--- config.mk ---
export PLATFORM = ihp-sg13g2
export DESIGN_NAME = alu32
export DESIGN_NICKNAME = d
export VERILOG_FILES = /design/src/rtl/alu_pkg.sv /design/src/rtl/alu_addsub.sv /design/src/rtl/alu32.sv
export SDC_FILE = /design/constraint.sdc
export NUM_CORES = 1
export LEC_CHECK = 0
export ABC_AREA = 1
export CORE_MARGIN = 20
export CORE_UTILIZATION = 45
export CTS_CLUSTER_DIAMETER = 150
export DETAILED_ROUTE_END_ITERATION = 8
export DONT_BUFFER_PORTS = 1
export GPL_TIMING_DRIVEN = 0
export HOLD_SLACK_MARGIN = 0.15
export MAX_ROUTING_LAYER = Metal4
export PLACE_DENSITY = 0.57
export SYNTH_ARGS = -nofsm -noshare
export SYNTH_HDL_FRONTEND = slang
export SYNTH_HIERARCHICAL = 1
export SYNTH_SLANG_ARGS = --single-unit
--- constraint.sdc ---
create_clock -name clk -period 4.89 [get_ports clk]
set_clock_uncertainty 0.05 [all_clocks]
set_input_delay 0.978 -clock clk [delete_from_list [all_inputs] [get_ports clk]]
set_output_delay 0.978 -clock clk [all_outputs]
set_load 0.01 [all_outputs]
--- src/rtl/alu_pkg.sv ---
// Shared constants for the 32-bit execute-stage ALU: data width and opcode map.
package alu_pkg;
    localparam int ALU_W = 32;

    localparam logic [3:0] OP_ADD  = 4'b0000;
    localparam logic [3:0] OP_ADCS = 4'b0001;
    localparam logic [3:0] OP_ANDS = 4'b0010;
    localparam logic [3:0] OP_ORRS = 4'b0011;
    localparam logic [3:0] OP_RSBS = 4'b0100;
    localparam logic [3:0] OP_SBCS = 4'b0101;
    localparam logic [3:0] OP_SUBS = 4'b0110;
    localparam logic [3:0] OP_CMP  = 4'b0111;
    localparam logic [3:0] OP_MULS = 4'b1000;
endpackage

--- src/rtl/alu_addsub.sv ---
// 33-bit adder shared by every add/subtract opcode; subtraction is done by the
// caller inverting one operand and supplying the carry-in.
module alu_addsub
    import alu_pkg::*;
(
    input  logic [ALU_W-1:0] x,
    input  logic [ALU_W-1:0] y,
    input  logic             ci,
    output logic [ALU_W-1:0] sum,
    output logic             co
);
    logic [ALU_W:0] total;

    assign total = {1'b0, x} + {1'b0, y} + {{ALU_W{1'b0}}, ci};
    assign sum   = total[ALU_W-1:0];
    assign co    = total[ALU_W];
endmodule

--- src/rtl/alu32.sv ---
// Single-cycle-latency 32-bit ALU with registered result and flags.
// Define ALU_MUL_EN to build the MULS opcode; otherwise 1000 acts as undefined.
module alu32
    import alu_pkg::*;
(
    input  logic              clk,
    input  logic              rst,
    input  logic [ALU_W-1:0]  a,
    input  logic [ALU_W-1:0]  b,
    input  logic              cin,
    input  logic [3:0]        opcode,
    output logic [ALU_W-1:0]  result,
    output logic              cout,
    output logic              NegativeFlag,
    output logic              ZeroFlag
);
    logic [ALU_W-1:0] add_x;
    logic [ALU_W-1:0] add_y;
    logic             add_ci;
    logic [ALU_W-1:0] add_sum;
    logic             add_co;

    logic [ALU_W-1:0] value_next;
    logic             cout_next;
    logic             hold_result;

    logic [ALU_W-1:0] result_reg;
    logic             cout_reg;
    logic             nf_reg;
    logic             zf_reg;

    // Steer operands so one adder covers add, reverse-subtract and subtract.
    always_comb begin
        add_x  = a;
        add_y  = ~b;
        add_ci = 1'b1;
        case (opcode)
            OP_ADD: begin
                add_y  = b;
                add_ci = 1'b0;
            end
            OP_ADCS: begin
                add_y  = b;
                add_ci = cin;
            end
            OP_RSBS: begin
                add_x  = b;
                add_y  = ~a;
            end
            OP_SBCS: add_ci = cin;
            default: ;
        endcase
    end

    alu_addsub u_addsub (
        .x   (add_x),
        .y   (add_y),
        .ci  (add_ci),
        .sum (add_sum),
        .co  (add_co)
    );

`ifdef ALU_MUL_EN
    logic [ALU_W-1:0] mul_lo;
    assign mul_lo = a * b;
`endif

    always_comb begin
        value_next  = '0;
        cout_next   = 1'b0;
        hold_result = 1'b0;
        case (opcode)
            OP_ADD, OP_ADCS, OP_RSBS, OP_SBCS, OP_SUBS: begin
                value_next = add_sum;
                cout_next  = add_co;
            end
            OP_CMP: begin
                value_next  = add_sum;
                cout_next   = add_co;
                hold_result = 1'b1;
            end
            OP_ANDS: value_next = a & b;
            OP_ORRS: value_next = a | b;
`ifdef ALU_MUL_EN
            OP_MULS: value_next = mul_lo;
`endif
            default: ;
        endcase
    end

    // Flags come from the operation value, so CMP reports the difference it
    // computed even though the visible result is held.
    always_ff @(posedge clk) begin
        if (rst) begin
            result_reg <= '0;
            cout_reg   <= 1'b0;
            nf_reg     <= 1'b0;
            zf_reg     <= 1'b1;
        end else begin
            if (!hold_result) begin
                result_reg <= value_next;
            end
            cout_reg <= cout_next;
            nf_reg   <= value_next[ALU_W-1];
            zf_reg   <= (value_next == '0);
        end
    end

    assign result       = result_reg;
    assign cout         = cout_reg;
    assign NegativeFlag = nf_reg;
    assign ZeroFlag     = zf_reg;
endmodule

# --- Word-level counts from Yosys, hierarchy flattened ---
# Cells that the tools add are included.
totals:
  in_bits: 71
  out_inout_bits: 35
  wordCells: 29
  regBits: 35
classes:
  n_mux: 5
  n_eq_ne: 7
  n_addsub: 2
  bitwise: 5
  reduce_logical: 6
ops:
  columns: ["operator", "count"]
  rows:
  - ["one-hot mux 32 bit (3 select lines)", 1]
  - ["NOT 32 bit", 2]
  - ["one-hot mux 32 bit (2 select lines)", 1]
  - ["adder 32 x 32 -> 33 bit", 1]
  - ["adder 33 x 1 -> 33 bit", 1]
  - ["AND 32 bit", 1]
  - ["logical NOT 32 bit", 1]
  - ["2-to-1 mux 32 bit", 1]
  - ["bitwise OR 32 bit", 1]
  - ["== test 4 x 3 -> 1 bit, second input constant", 4]
  - ["== test 4 x 2 -> 1 bit, second input constant", 2]
  - ["OR reduction 2 bit", 3]
  - ["OR reduction 6 bit", 1]
  - ["== test 4 x 1 -> 1 bit, second input constant", 1]
  - ["logical NOT 4 bit", 1]
  - ["one-hot mux 1 bit (2 select lines)", 1]
  - ["2-to-1 mux 1 bit", 1]
  - ["NOT 1 bit", 1]

# --- Longest topological paths before layout ---
# Gate-level depths: netlist (run 1).
logic_depth:
  ltp_word: 7
  mapped_depth: 48
  depth_no_buf: 46

# --- Hierarchy ---
# Netlist (run 1), hierarchy kept.
modules_own_cells:
  columns: ["mod", "area_each_um2", "cells_per_inst", "instances", "seq_area_each_um2"]
  rows:
  - ["alu32", 6273.0, 533, 1, 1714.6]
  - ["alu_addsub", 2531.1, 295, 1, 0.0]

# --- Least setup slack after synthesis (run 1) ---
# No wires, ideal clock.
synth_path:
  path_kind: "input to register"
  start: "in opcode[0]"
  end: "reg zf_reg (netlist: ZeroFlag)"
  stages: 47
  n_path_buf: 5
  t_arrival_ns: 3.820
  t_required_ns: 4.720
  setup_time_ns: 0.120
  setup_slack_ns: 0.900
  cell_sequence: "buf_8 -> buf_8 -> buf_8 -> nor2_2 -> nand2_2 -> buf_4 -> buf_4 -> a21oi_1 -> nor2_2 -> o21ai_1 -> nand2_2 -> nand3_1 -> nand3_1 -> nand2_2 -> nand2_2 -> nand2_2 -> nand3_1 -> nand3_1 -> [11 not listed] -> nand2_2 -> nand2_2 -> nand2_1 -> nand2_2 -> nand2_2 -> nand2_2 -> nand2_1 -> nand2_2 -> nand3_1 -> nand2_1 -> nand2_1 -> nor2b_1 -> nand2_1 -> nor2_2 -> nand2_2 -> nor2_2 -> nand2_2 -> nand2_2"
synth_via:
  elab_cells_between_ends: 18
  classes_between: "add/sub (2); eq/ne (7); mux (4); reduce/logical (5)"
synth_rtl:
  columns: ["item", "line_no", "source"]
  rows:
  - ["from (decl)", "alu32.sv:11", "input logic [3:0] opcode,"]
  - ["== test 4 x 3 -> 1 bit", "alu32.sv:37", "case (opcode)"]
  - ["2-to-1 mux 32 bit", "alu32.sv:37", null]
  - ["net add_x[0]", "alu32.sv:17", "logic [ALU_W-1:0] add_x;"]
  - ["adder 32 x 32 -> 33 bit", "alu_addsub.sv:14", "assign total = {1'b0, x} + {1'b0, y} + {{ALU_W{1'b0}}, ci};"]
  - ["adder 33 x 1 -> 33 bit", "alu_addsub.sv:14", null]
  - ["net add_sum[31]", "alu32.sv:20", "logic [ALU_W-1:0] add_sum;"]
  - ["one-hot mux 32 bit (3 select lines)", "alu32.sv:72", "case (opcode)"]
  - ["logical NOT 32 bit", "alu32.sv:105", "zf_reg <= (value_next == '0);"]
  - ["to (signal assigned)", "alu32.sv:105", null]
  - ["to (decl)", "alu32.sv:30", "logic zf_reg;"]
# The timed path passes the listed nets, and every way through them passes these cells.
# A chain may end at the register's enable or synchronous reset.

# --- Worst setup path in the final report (run 1) ---
# Same ends and word-level chain as after synthesis.

==> results.toml, run 1 <==
[clock_tree]
cts_sinks = 35
clock_latency_ps = 170
clockBufferDepth = 2
numCtsBuffers = 9
root_buffer = "buf_8"
cts_tree = "done"
ctsHoldBuffers = 0
clk_pin_slew_worst_paths_ps = 20
htreeDepth = 3

[sta]
rsz0062_at_grt = "false"
drv_fanout = 0
fin_setup_tns_ps = 0
worst_pin_slew_ps = 301.4
finalMaxSlewViolations = 0
fin_ws_ps = 375.1
finalCritPeriodShare = 0.9233
setup_viol = 0
slew_headroom = 0.8798
maxClockFrequency_mhz = 221.5
fin_crit_ps = 4515
hold_violations = 0

[route]
post_drt_wl_per_cell_um = 26.24
drc = 0
first_pass_iters = 5
drtIter0Drc = 283
metal2_length_um = 11770
via_count = 5535
wl_um = 24350
ant_nets = 0
wl_metal3_um = 11380
wl_metal4_um = 1197
via_per_inst = 5.964

[setup_path]
cp_num_cells = 50
startpoint_type = "input pin"
crit_top_cell = "nand2_2"
r2r_setup_slack_ps = 4320
critical_path_required_ps = 4890
cp_top_family = "simple AND/OR/NAND/NOR gates"
crit_path_top_delay_cell = "o21ai_1"
reg2regPathDepth = 2
cp_slowest_stage_delay_ps = 170
end_kind = "flop"
crit_fanout = 8
rr_endpoint = "result[2]$_SDFFE_PP0N_"
crit_type = "in -> reg"
arrival_ps = 4510
crit_buf_inv = 8
reg2reg_from = "result[2]$_SDFFE_PP0N_"

[placement]
dpl.hpwl_um = 20650
post-place-ws_ps = -504.9
port_buffers = 0
place_congestion = 0.6440

[final_layout]
drive_above_1_share = 0.1735
fillers = 1230
nets = 996
largest_register_ff_count = 32
diodes = 0
multi_input_area_sq_mm = 0.006042
regArea_sq_mm = 0.001715
area_delta_synth_final_pct = 10.90

[power_and_ir_drop]
ir_worst_vdd_uv = 2488
p_leak_nw = 611.6
power_density_mw_per_mm2 = 102.8

[synthesis]
netlist_area_sq_mm = 0.008805
yosys.area_share.simple = 0.4052
synth_top_flop_cell = "dfrbpq_1"
synth_mux_area_frac = 0
yosys.area.top_type = "dfrbpq_1"
yosysMostFrequentCell = "nand2_1"
synthTopCellsByCount = "nand2_1, a21oi_1, nor2_1"
syn_area_per_cell_sq_um = 10.63
yosysSeqAreaShare = 0.1948
ys_top_cells_by_area = "dfrbpq_1, nand2_1, a21oi_1"
synthXorXnorAreaFrac = 0.04781
synth_comb_area_leader = "simple AND/OR/NAND/NOR gates"
synth_warnings = 4
yosysUniqueCellTypes = 33
yosysTopAreaCellShare = 0.1948
synthCells = 828
synth_compound_area_frac = 0.2313
synth-seq-cells = 35

[floorplan]
start_util = 0.4632
rows = 36
ios = 106
die_y_um = 179.9
die_w_um = 179.9
dieArea_sq_mm = 0.03236
nWellTaps = 0
core-area_sq_mm = 0.01901

[global_routing]
grt_pass1_vias = 5320
grt_pass1_wl_um = 36380
gr-total-overflow = 0
grt_max_degree = 9
antenna_found_initial = 0
grt.total_usage = 0.1410

[hold_path]
min-delay-start = "result[14]$_SDFFE_PP0N_"
holdPathEnd = "result[14]$_SDFFE_PP0N_"
holdPathStages = 2
min_path_type = "reg -> reg"

[status]
outcome = "completed"

[flow_run]
drv_cap = 0
[placed cells by master (no fill, tap or decap), drive strengths merged]
| cell type | count |
|---|---|
| and2 | 1 |
| inv | 101 |
| xnor2 | 21 |
| tiehi | 35 |
| nand3b | 3 |
| or2 | 16 |
| a21oi | 103 |
| buf | 99 |
| nand2b | 2 |
| o21ai | 81 |
| nand2 | 194 |
| dfrbpq | 35 |
| nor2b | 42 |
| nor2 | 107 |
| a221oi | 1 |
| and3 | 1 |
| a22oi | 32 |
| nand3 | 17 |
| xor2 | 8 |
| nor3 | 27 |
| nor4 | 2 |
[tightest hold or removal path: stages (launching register included)]
cell and delay (ps):
dfrbpq_1 200, o21ai_1 100, a21oi_1 30
[worst max path at each step]
stage	from	to	slack (ps)
5_1_grt	opcode[0]	ZeroFlag$_SDFF_PP1_	4
6_report	opcode[0]	ZeroFlag$_SDFF_PP1_	380
3_3_place_gp	opcode[0]	ZeroFlag$_SDFF_PP1_	270
4_1_cts	opcode[0]	ZeroFlag$_SDFF_PP1_	60
3_5_place_dp	opcode[0]	ZeroFlag$_SDFF_PP1_	-500
2_1_floorplan	opcode[0]	ZeroFlag$_SDFF_PP1_	900
[logic make-up after synthesis]
logic type / after synthesis
compound gates: 217
xor+xnor: 29
buf+inv: 134
flops: 35
other cells: 1
simple gates: 412
[power by group]
part / total, W / internal [W] / switching [W]
Sequential: 0.000439 / 0.000421 / 0.0000177
Clock: 0.000216 / 0.000138 / 0.0000773
Combinational: 0.000349 / 0.000148 / 0.000201
Total: 0.00100 / 0.000707 / 0.000296
[what timing repair did]
action | in CTS | in global routing
setup buffers | 0 | 15
gates cloned | 0 | 0
gates resized for setup | 5 | 15
endpoints found under the setup margin | 3 | 2
pin swaps | 0 | 10
[metrics by stage]
stage	cell area, sq um	util	hold slack [ps]	total power, W	instances
2_1_floorplan	9052	-	281.7	0.0007075	862
6_report	9765	0.5137	308.8	0.001004	928
3_5_place_dp	9328	0.4907	310.1	0.0007814	900
5_1_grt	9765	0.5137	345.9	0.001062	928
4_1_cts	9578	0.5039	315.0	0.0009986	914
3_3_place_gp	9052	0.4762	310.8	0.0007697	862
[per-layer routing]
metal | GRT usage | vias to the layer above | share of wire
Metal1 | - | 2873 | -
Metal2 | 0.2453 | 2480 | 0.48
Metal3 | 0.1666 | 182 | 0.47
Metal4 | 0.003815 | 0 | 0.049
Metal5 | - | - | 0
[cell type report]
type / count / share of cell area
Clock buffer: 9 / 0.02174
Inverter: 96 / 0.05593
Sequential cell: 35 / 0.1756
Buffer: 37 / 0.05277
Clock inverter: 5 / 0.002787
Multi-Input combinational cell: 658 / 0.6187
Tie cell: 35 / 0.02601
Timing Repair Buffer: 53 / 0.04645
No activity file was read; power rests on OpenSTA's default activity.
==> run 2, diff against run 1 <==
Settings changed: SYNTH_HIERARCHICAL 1 to default.
==> run 2 against run 1 <==
- non-clock buffer count down 19
- largest power group unchanged
- sequential power about the same
- routed wire length down 7.1%
- total power down 15%
- core utilization down 0.25 points
- worst setup slack better by 99 ps
- worst hold slack better by 9.0 ps
- sequential share of layout area up 1.9 points
- flip-flop and latch count unchanged
- largest cell class unchanged
- register-to-register slack about the same
==> results.toml, run 2 <==
[status]
outcome = "completed"

[clock_tree]
root_buffer = "buf_4"
cts_resized = 0
htreeDepth = 3
clock_latency_ps = 230
postCtsSetupBuffers = 0
ctsHoldBuffers = 0
cts_tree = "done"
numCtsBuffers = 9
clockBufferDepth = 2
cts_sinks = 35
clk_pin_slew_worst_paths_ps = 40

[synthesis]
syn_area_per_cell_sq_um = 10.22
synthTopCellsByCount = "o21ai_1, nand2_1, inv_1"
netlist_area_sq_mm = 0.008154
yosysMostFrequentCell = "o21ai_1"
yosys.area.top_type = "dfrbpq_1"
synth_top_flop_cell = "dfrbpq_1"
ys_top_cells_by_area = "dfrbpq_1, o21ai_1, nand2_1"
yosysTopAreaCellShare = 0.2103
yosysSeqAreaShare = 0.2103
yosysUniqueCellTypes = 30
synthCells = 798
synth_warnings = 1
synth-seq-cells = 35

[setup_path]
startpoint_type = "input pin"
crit_type = "in -> reg"
crit_path_top_delay_cell = "o21ai_1"
crit_top_cell = "nand2_2"
arrival_ps = 4470
cp_slowest_stage_delay_ps = 180
critical_path_required_ps = 4940
end_kind = "flop"
crit_fanout = 8

[global_routing]
grt_max_degree = 9
antenna_found_initial = 0
grt.total_usage = 0.1383
grt_pass1_wl_um = 34820
gr-total-overflow = 0
grt_pass1_vias = 5208

[floorplan]
nWellTaps = 0
ios = 106
core-area_sq_mm = 0.01727
start_util = 0.4721
die_w_um = 174.6
die_y_um = 174.6
rows = 34
dieArea_sq_mm = 0.03049

[sta]
finalMaxSlewViolations = 0
drv_fanout = 0
finalCritPeriodShare = 0.9031
rsz0062_at_grt = "false"
fin_crit_ps = 4416
maxClockFrequency_mhz = 226.4
whs_ps = 317.8
worst_pin_slew_ps = 361.3
setup_viol = 0
hold_violations = 0
slew_headroom = 0.8559

[power_and_ir_drop]
power_density_mw_per_mm2 = 96.97
ir_worst_vdd_uv = 2130
p_leak_nw = 544.7
pwr-share-seq = 0.511
p_sw_frac = 0.3092
p_comb_frac = 0.324
p_sw_w = 0.0002648
power.share.clock = 0.165
power.internal_w = 0.0005909

[final_layout]
area_delta_synth_final_pct = 8.300
drive_above_1_share = 0.06803
final_cell_mix = "o21ai_1, nand2_1, inv_1"
largest_register_ff_count = 32
nets = 950
final_common_cell = "o21ai_1"
multi_input_area_sq_mm = 0.005630
diodes = 0
fillers = 1131
regArea_sq_mm = 0.001715
fin_util = 0.5112

[route]
via_per_inst = 6.075
metal2_length_um = 11770
via_count = 5358
wl_metal3_um = 10180
drc = 0
post_drt_wl_per_cell_um = 25.63
ant_nets = 0
drtIter0Drc = 253
wl_metal4_um = 658
wl_um = 22610
first_pass_iters = 5

[flow_run]
drv_cap = 0

[placement]
place_congestion = 0.6383
port_buffers = 0
dpl.hpwl_um = 19390

[hold_path]
min_path_type = "reg -> reg"
-- run 2: cell count changes after synthesis, sizes merged, moves of 9 or more --
cell    previous run  this run
o21ai             81       147
nor3              27         7
a21oi            103        53
nand2b             2        31
nand3             17        51
nor2             107        77
nand2            194       161
xnor2             21        12
or2               16         2
-- run 2: metrics by stage --
step	setup TNS [ps]	total power [W]	cell area (sq um)	setup WS (ps)	instances
2_1_floorplan	0	0.0006482	8401	1019	832
3_3_place_gp	0	0.0007021	8401	413.6	832
3_5_place_dp	-20.28	0.0007161	8662	-20.28	868
4_1_cts	0	0.0008564	8820	200.4	882
5_1_grt	0	0.0009075	8831	23.29	882
6_report	0	0.0008563	8831	473.7	882
-- run 2: final timing paths --
kind | start | cells past startpoint | end | slack [ps]
setup / recovery | opcode[3] | 42 | ZeroFlag$_SDFF_PP1_ | 470
hold / removal | result[18]$_SDFFE_PP0N_ | 2 | result[18]$_SDFFE_PP0N_ | 320
setup reg to reg | result[12]$_SDFFE_PP0N_ | 2 | result[12]$_SDFFE_PP0N_ | 4310
hold reg to reg | result[18]$_SDFFE_PP0N_ | 2 | result[18]$_SDFFE_PP0N_ | 320
-- run 2: power groups by stage --
| stage | Combinational, W | Sequential (W) | Clock [W] |
|---|---|---|---|
| final | 0.000277 | 0.000438 | 0.000141 |
| after global routing | 0.000312 | 0.000441 | 0.000155 |
| after CTS | 0.000273 | 0.000440 | 0.000144 |
| after detailed placement | 0.000272 | 0.000444 | 0 |
| after global placement | 0.000258 | 0.000444 | 0 |
| after floorplan | 0.000214 | 0.000434 | 0 |
-- run 2: area by class of cell --
class | count | share of cell area
inverters | 95 | 0.05938
tie cells | 35 | 0.02877
multi-input cells | 632 | 0.6376
plain buffers | 35 | 0.03144
clock inverters | 5 | 0.003082
repair buffers | 36 | 0.03082
clock buffers | 9 | 0.01479
flip-flops and latches | 35 | 0.1942
-- run 2: cells by family after synthesis --
| kind of cell | Yosys count | share of synthesized area |
|---|---|---|
| other | 1 | 0.0008902 |
| AND/OR/NAND/NOR | 383 | 0.3946 |
| AO/OA/AOI/OAI | 235 | 0.2709 |
| buffers and inverters | 130 | 0.09837 |
| XOR/XNOR | 14 | 0.02493 |
| flip-flops | 35 | 0.2103 |
-- run 2: layer usage --
metal,up-vias,GRT usage,share of wire
Metal1,2790,-,-
Metal2,2442,0.2502,0.52
Metal5,-,-,0
Metal3,126,0.1581,0.45
Metal4,0,0.0007372,0.029
-- run 2: critical path: cells and delay by family --
| kind | cells | cell delay [ps] |
|---|---|---|
| buf+inv | 2 | 250 |
| xor+xnor | 1 | 180 |
| compound gates | 1 | 180 |
| simple gates | 38 | 2890 |
==> run 3, diff against run 2 <==
Clock period 4.89 ns to 5.7 ns, I/O delays scaled along.
==> run 3 against run 2 <==
- worst hold slack about the same
- clock power decreased by 14%
- sequential share of layout area is essentially flat
- non-clock buffer count unchanged
- routed wire length hardly changed
- global-route usage unchanged
- sequential power decreased by 14%
- count of clock-buffer cells in the layout did not move
- cell count unchanged
- register-to-register slack improved by 810 ps
==> results.toml, run 3 (synthesized netlist as in run 2, its figures left out) <==
[sta]
fin_setup_tns_ps = 0
finalCritPeriodShare = 0.8443
hold_violations = 0
finalMaxSlewViolations = 0
slew_headroom = 0.8570
fin_crit_ps = 4813
rsz0062_at_grt = "false"
setup_viol = 0
maxClockFrequency_mhz = 207.8
drv_fanout = 0
worst_pin_slew_ps = 358.5
whs_ps = 317.8

[hold_path]
min_path_type = "reg -> reg"
holdPathStages = 2
holdPathEnd = "result[18]$_SDFFE_PP0N_"
min-delay-start = "result[18]$_SDFFE_PP0N_"

[setup_path]
end_kind = "flop"
reg2regPathDepth = 2
startpoint_type = "input pin"
rr_endpoint = "result[14]$_SDFFE_PP0N_"
arrival_ps = 4870
cp_top_family = "simple AND/OR/NAND/NOR gates"
crit_fanout = 8
crit_buf_inv = 7
crit_top_cell = "nand2_2"
r2r_setup_slack_ps = 5120
cp_slowest_stage_delay_ps = 270
crit_path_top_delay_cell = "buf_1"
reg2reg_from = "result[14]$_SDFFE_PP0N_"
critical_path_required_ps = 5750
crit_type = "in -> reg"

[power_and_ir_drop]
power.share.clock = 0.165
p_comb_frac = 0.323
pwr-share-seq = 0.511
power_w = 0.0007339
ir_worst_vdd_uv = 1825
power.internal_w = 0.0005066
power_density_mw_per_mm2 = 83.21
p_leak_nw = 545.1
p_sw_frac = 0.3089
p_sw_w = 0.0002267

[route]
via_per_inst = 6.080
wl_metal4_um = 744
wl_metal3_um = 10160
first_pass_iters = 4
post_drt_wl_per_cell_um = 25.63
drtIter0Drc = 257
drc = 0
highest_layer = "Metal4"
metal2_length_um = 11710
ant_nets = 0
via_count = 5363
wl_um = 22610

[floorplan]
dieArea_sq_mm = 0.03049
nWellTaps = 0
start_util = 0.4721
core-area_sq_mm = 0.01727
ios = 106
rows = 34
die_y_um = 174.6
die_w_um = 174.6

[final_layout]
area_delta_synth_final_pct = 8.166
largest_register_ff_count = 32
multi_input_area_sq_mm = 0.005630
diodes = 0
fillers = 1132
nets = 950
drive_above_1_share = 0.06463
design_area_sq_mm = 0.008820
regArea_sq_mm = 0.001715
final_cell_mix = "o21ai_1, nand2_1, inv_1"
final_common_cell = "o21ai_1"

[clock_tree]
clock_latency_ps = 220
numCtsBuffers = 9
htreeDepth = 3
root_buffer = "buf_4"
ctsHoldBuffers = 0
cts_tree = "done"
clockBufferDepth = 2
clk_pin_slew_worst_paths_ps = 40
postCtsSetupBuffers = 0
cts_sinks = 35
cts_resized = 0

[global_routing]
grt.total_usage = 0.1383
grt_pass1_wl_um = 34820
antenna_found_initial = 0
grt_max_degree = 9
gr-total-overflow = 0
grt_pass1_vias = 5208

[flow_run]
drv_cap = 0

[placement]
dpl.hpwl_um = 19390
place_congestion = 0.6383
placed_cell_area_sq_mm = 0.008662
port_buffers = 0

[status]
outcome = "completed"
[run 3: layout make-up]
type,instances,area share
multi-input cells,632,0.6383
flip-flops and latches,35,0.1944
inverters,95,0.05945
plain buffers,35,0.03147
repair buffers,36,0.02962
tie cells,35,0.02880
clock buffers,9,0.01481
clock inverters,5,0.003086
[run 3: power by group through the flow]
stage	clock, W	sequential, W	combinational, W
floorplan	0	0.000372	0.000184
global placement	0	0.000381	0.000222
detailed placement	0	0.000381	0.000233
CTS	0.000123	0.000377	0.000234
global route	0.000133	0.000378	0.000267
finish	0.000121	0.000375	0.000237
[run 3: through the flow]
stage          instances  utilization  setup slack [ps]
2_1_floorplan        832            -              1667
3_3_place_gp         832       0.4863              1062
3_5_place_dp         868       0.5015             627.7
4_1_cts              882       0.5106             848.4
5_1_grt              882       0.5106             410.5
6_report             882       0.5106             887.2
[run 3: worst max path at each step]
stage | from | endpoint | slack (ps) | cells past startpoint
final | opcode[0] | ZeroFlag$_SDFF_PP1_ | 890 | 38
after floorplan | opcode[3] | result[31]$_SDFFE_PP0N_ | 1670 | 43
after detailed placement | opcode[0] | ZeroFlag$_SDFF_PP1_ | 630 | 38
after global placement | opcode[0] | ZeroFlag$_SDFF_PP1_ | 1060 | 34
after global routing | opcode[0] | ZeroFlag$_SDFF_PP1_ | 410 | 37
after CTS | opcode[0] | ZeroFlag$_SDFF_PP1_ | 850 | 38
[run 3: layer usage]
metal | GRT usage | up-vias
Metal5 | - | -
Metal4 | 0.0007372 | 0
Metal2 | 0.2502 | 2434
Metal1 | - | 2790
Metal3 | 0.1581 | 139
[run 3: tightest hold or removal path, cell delays in order (launching register included)]
cell and delay [ps]:
dfrbpq_1 230, a21oi_1 80, nor2_1 30
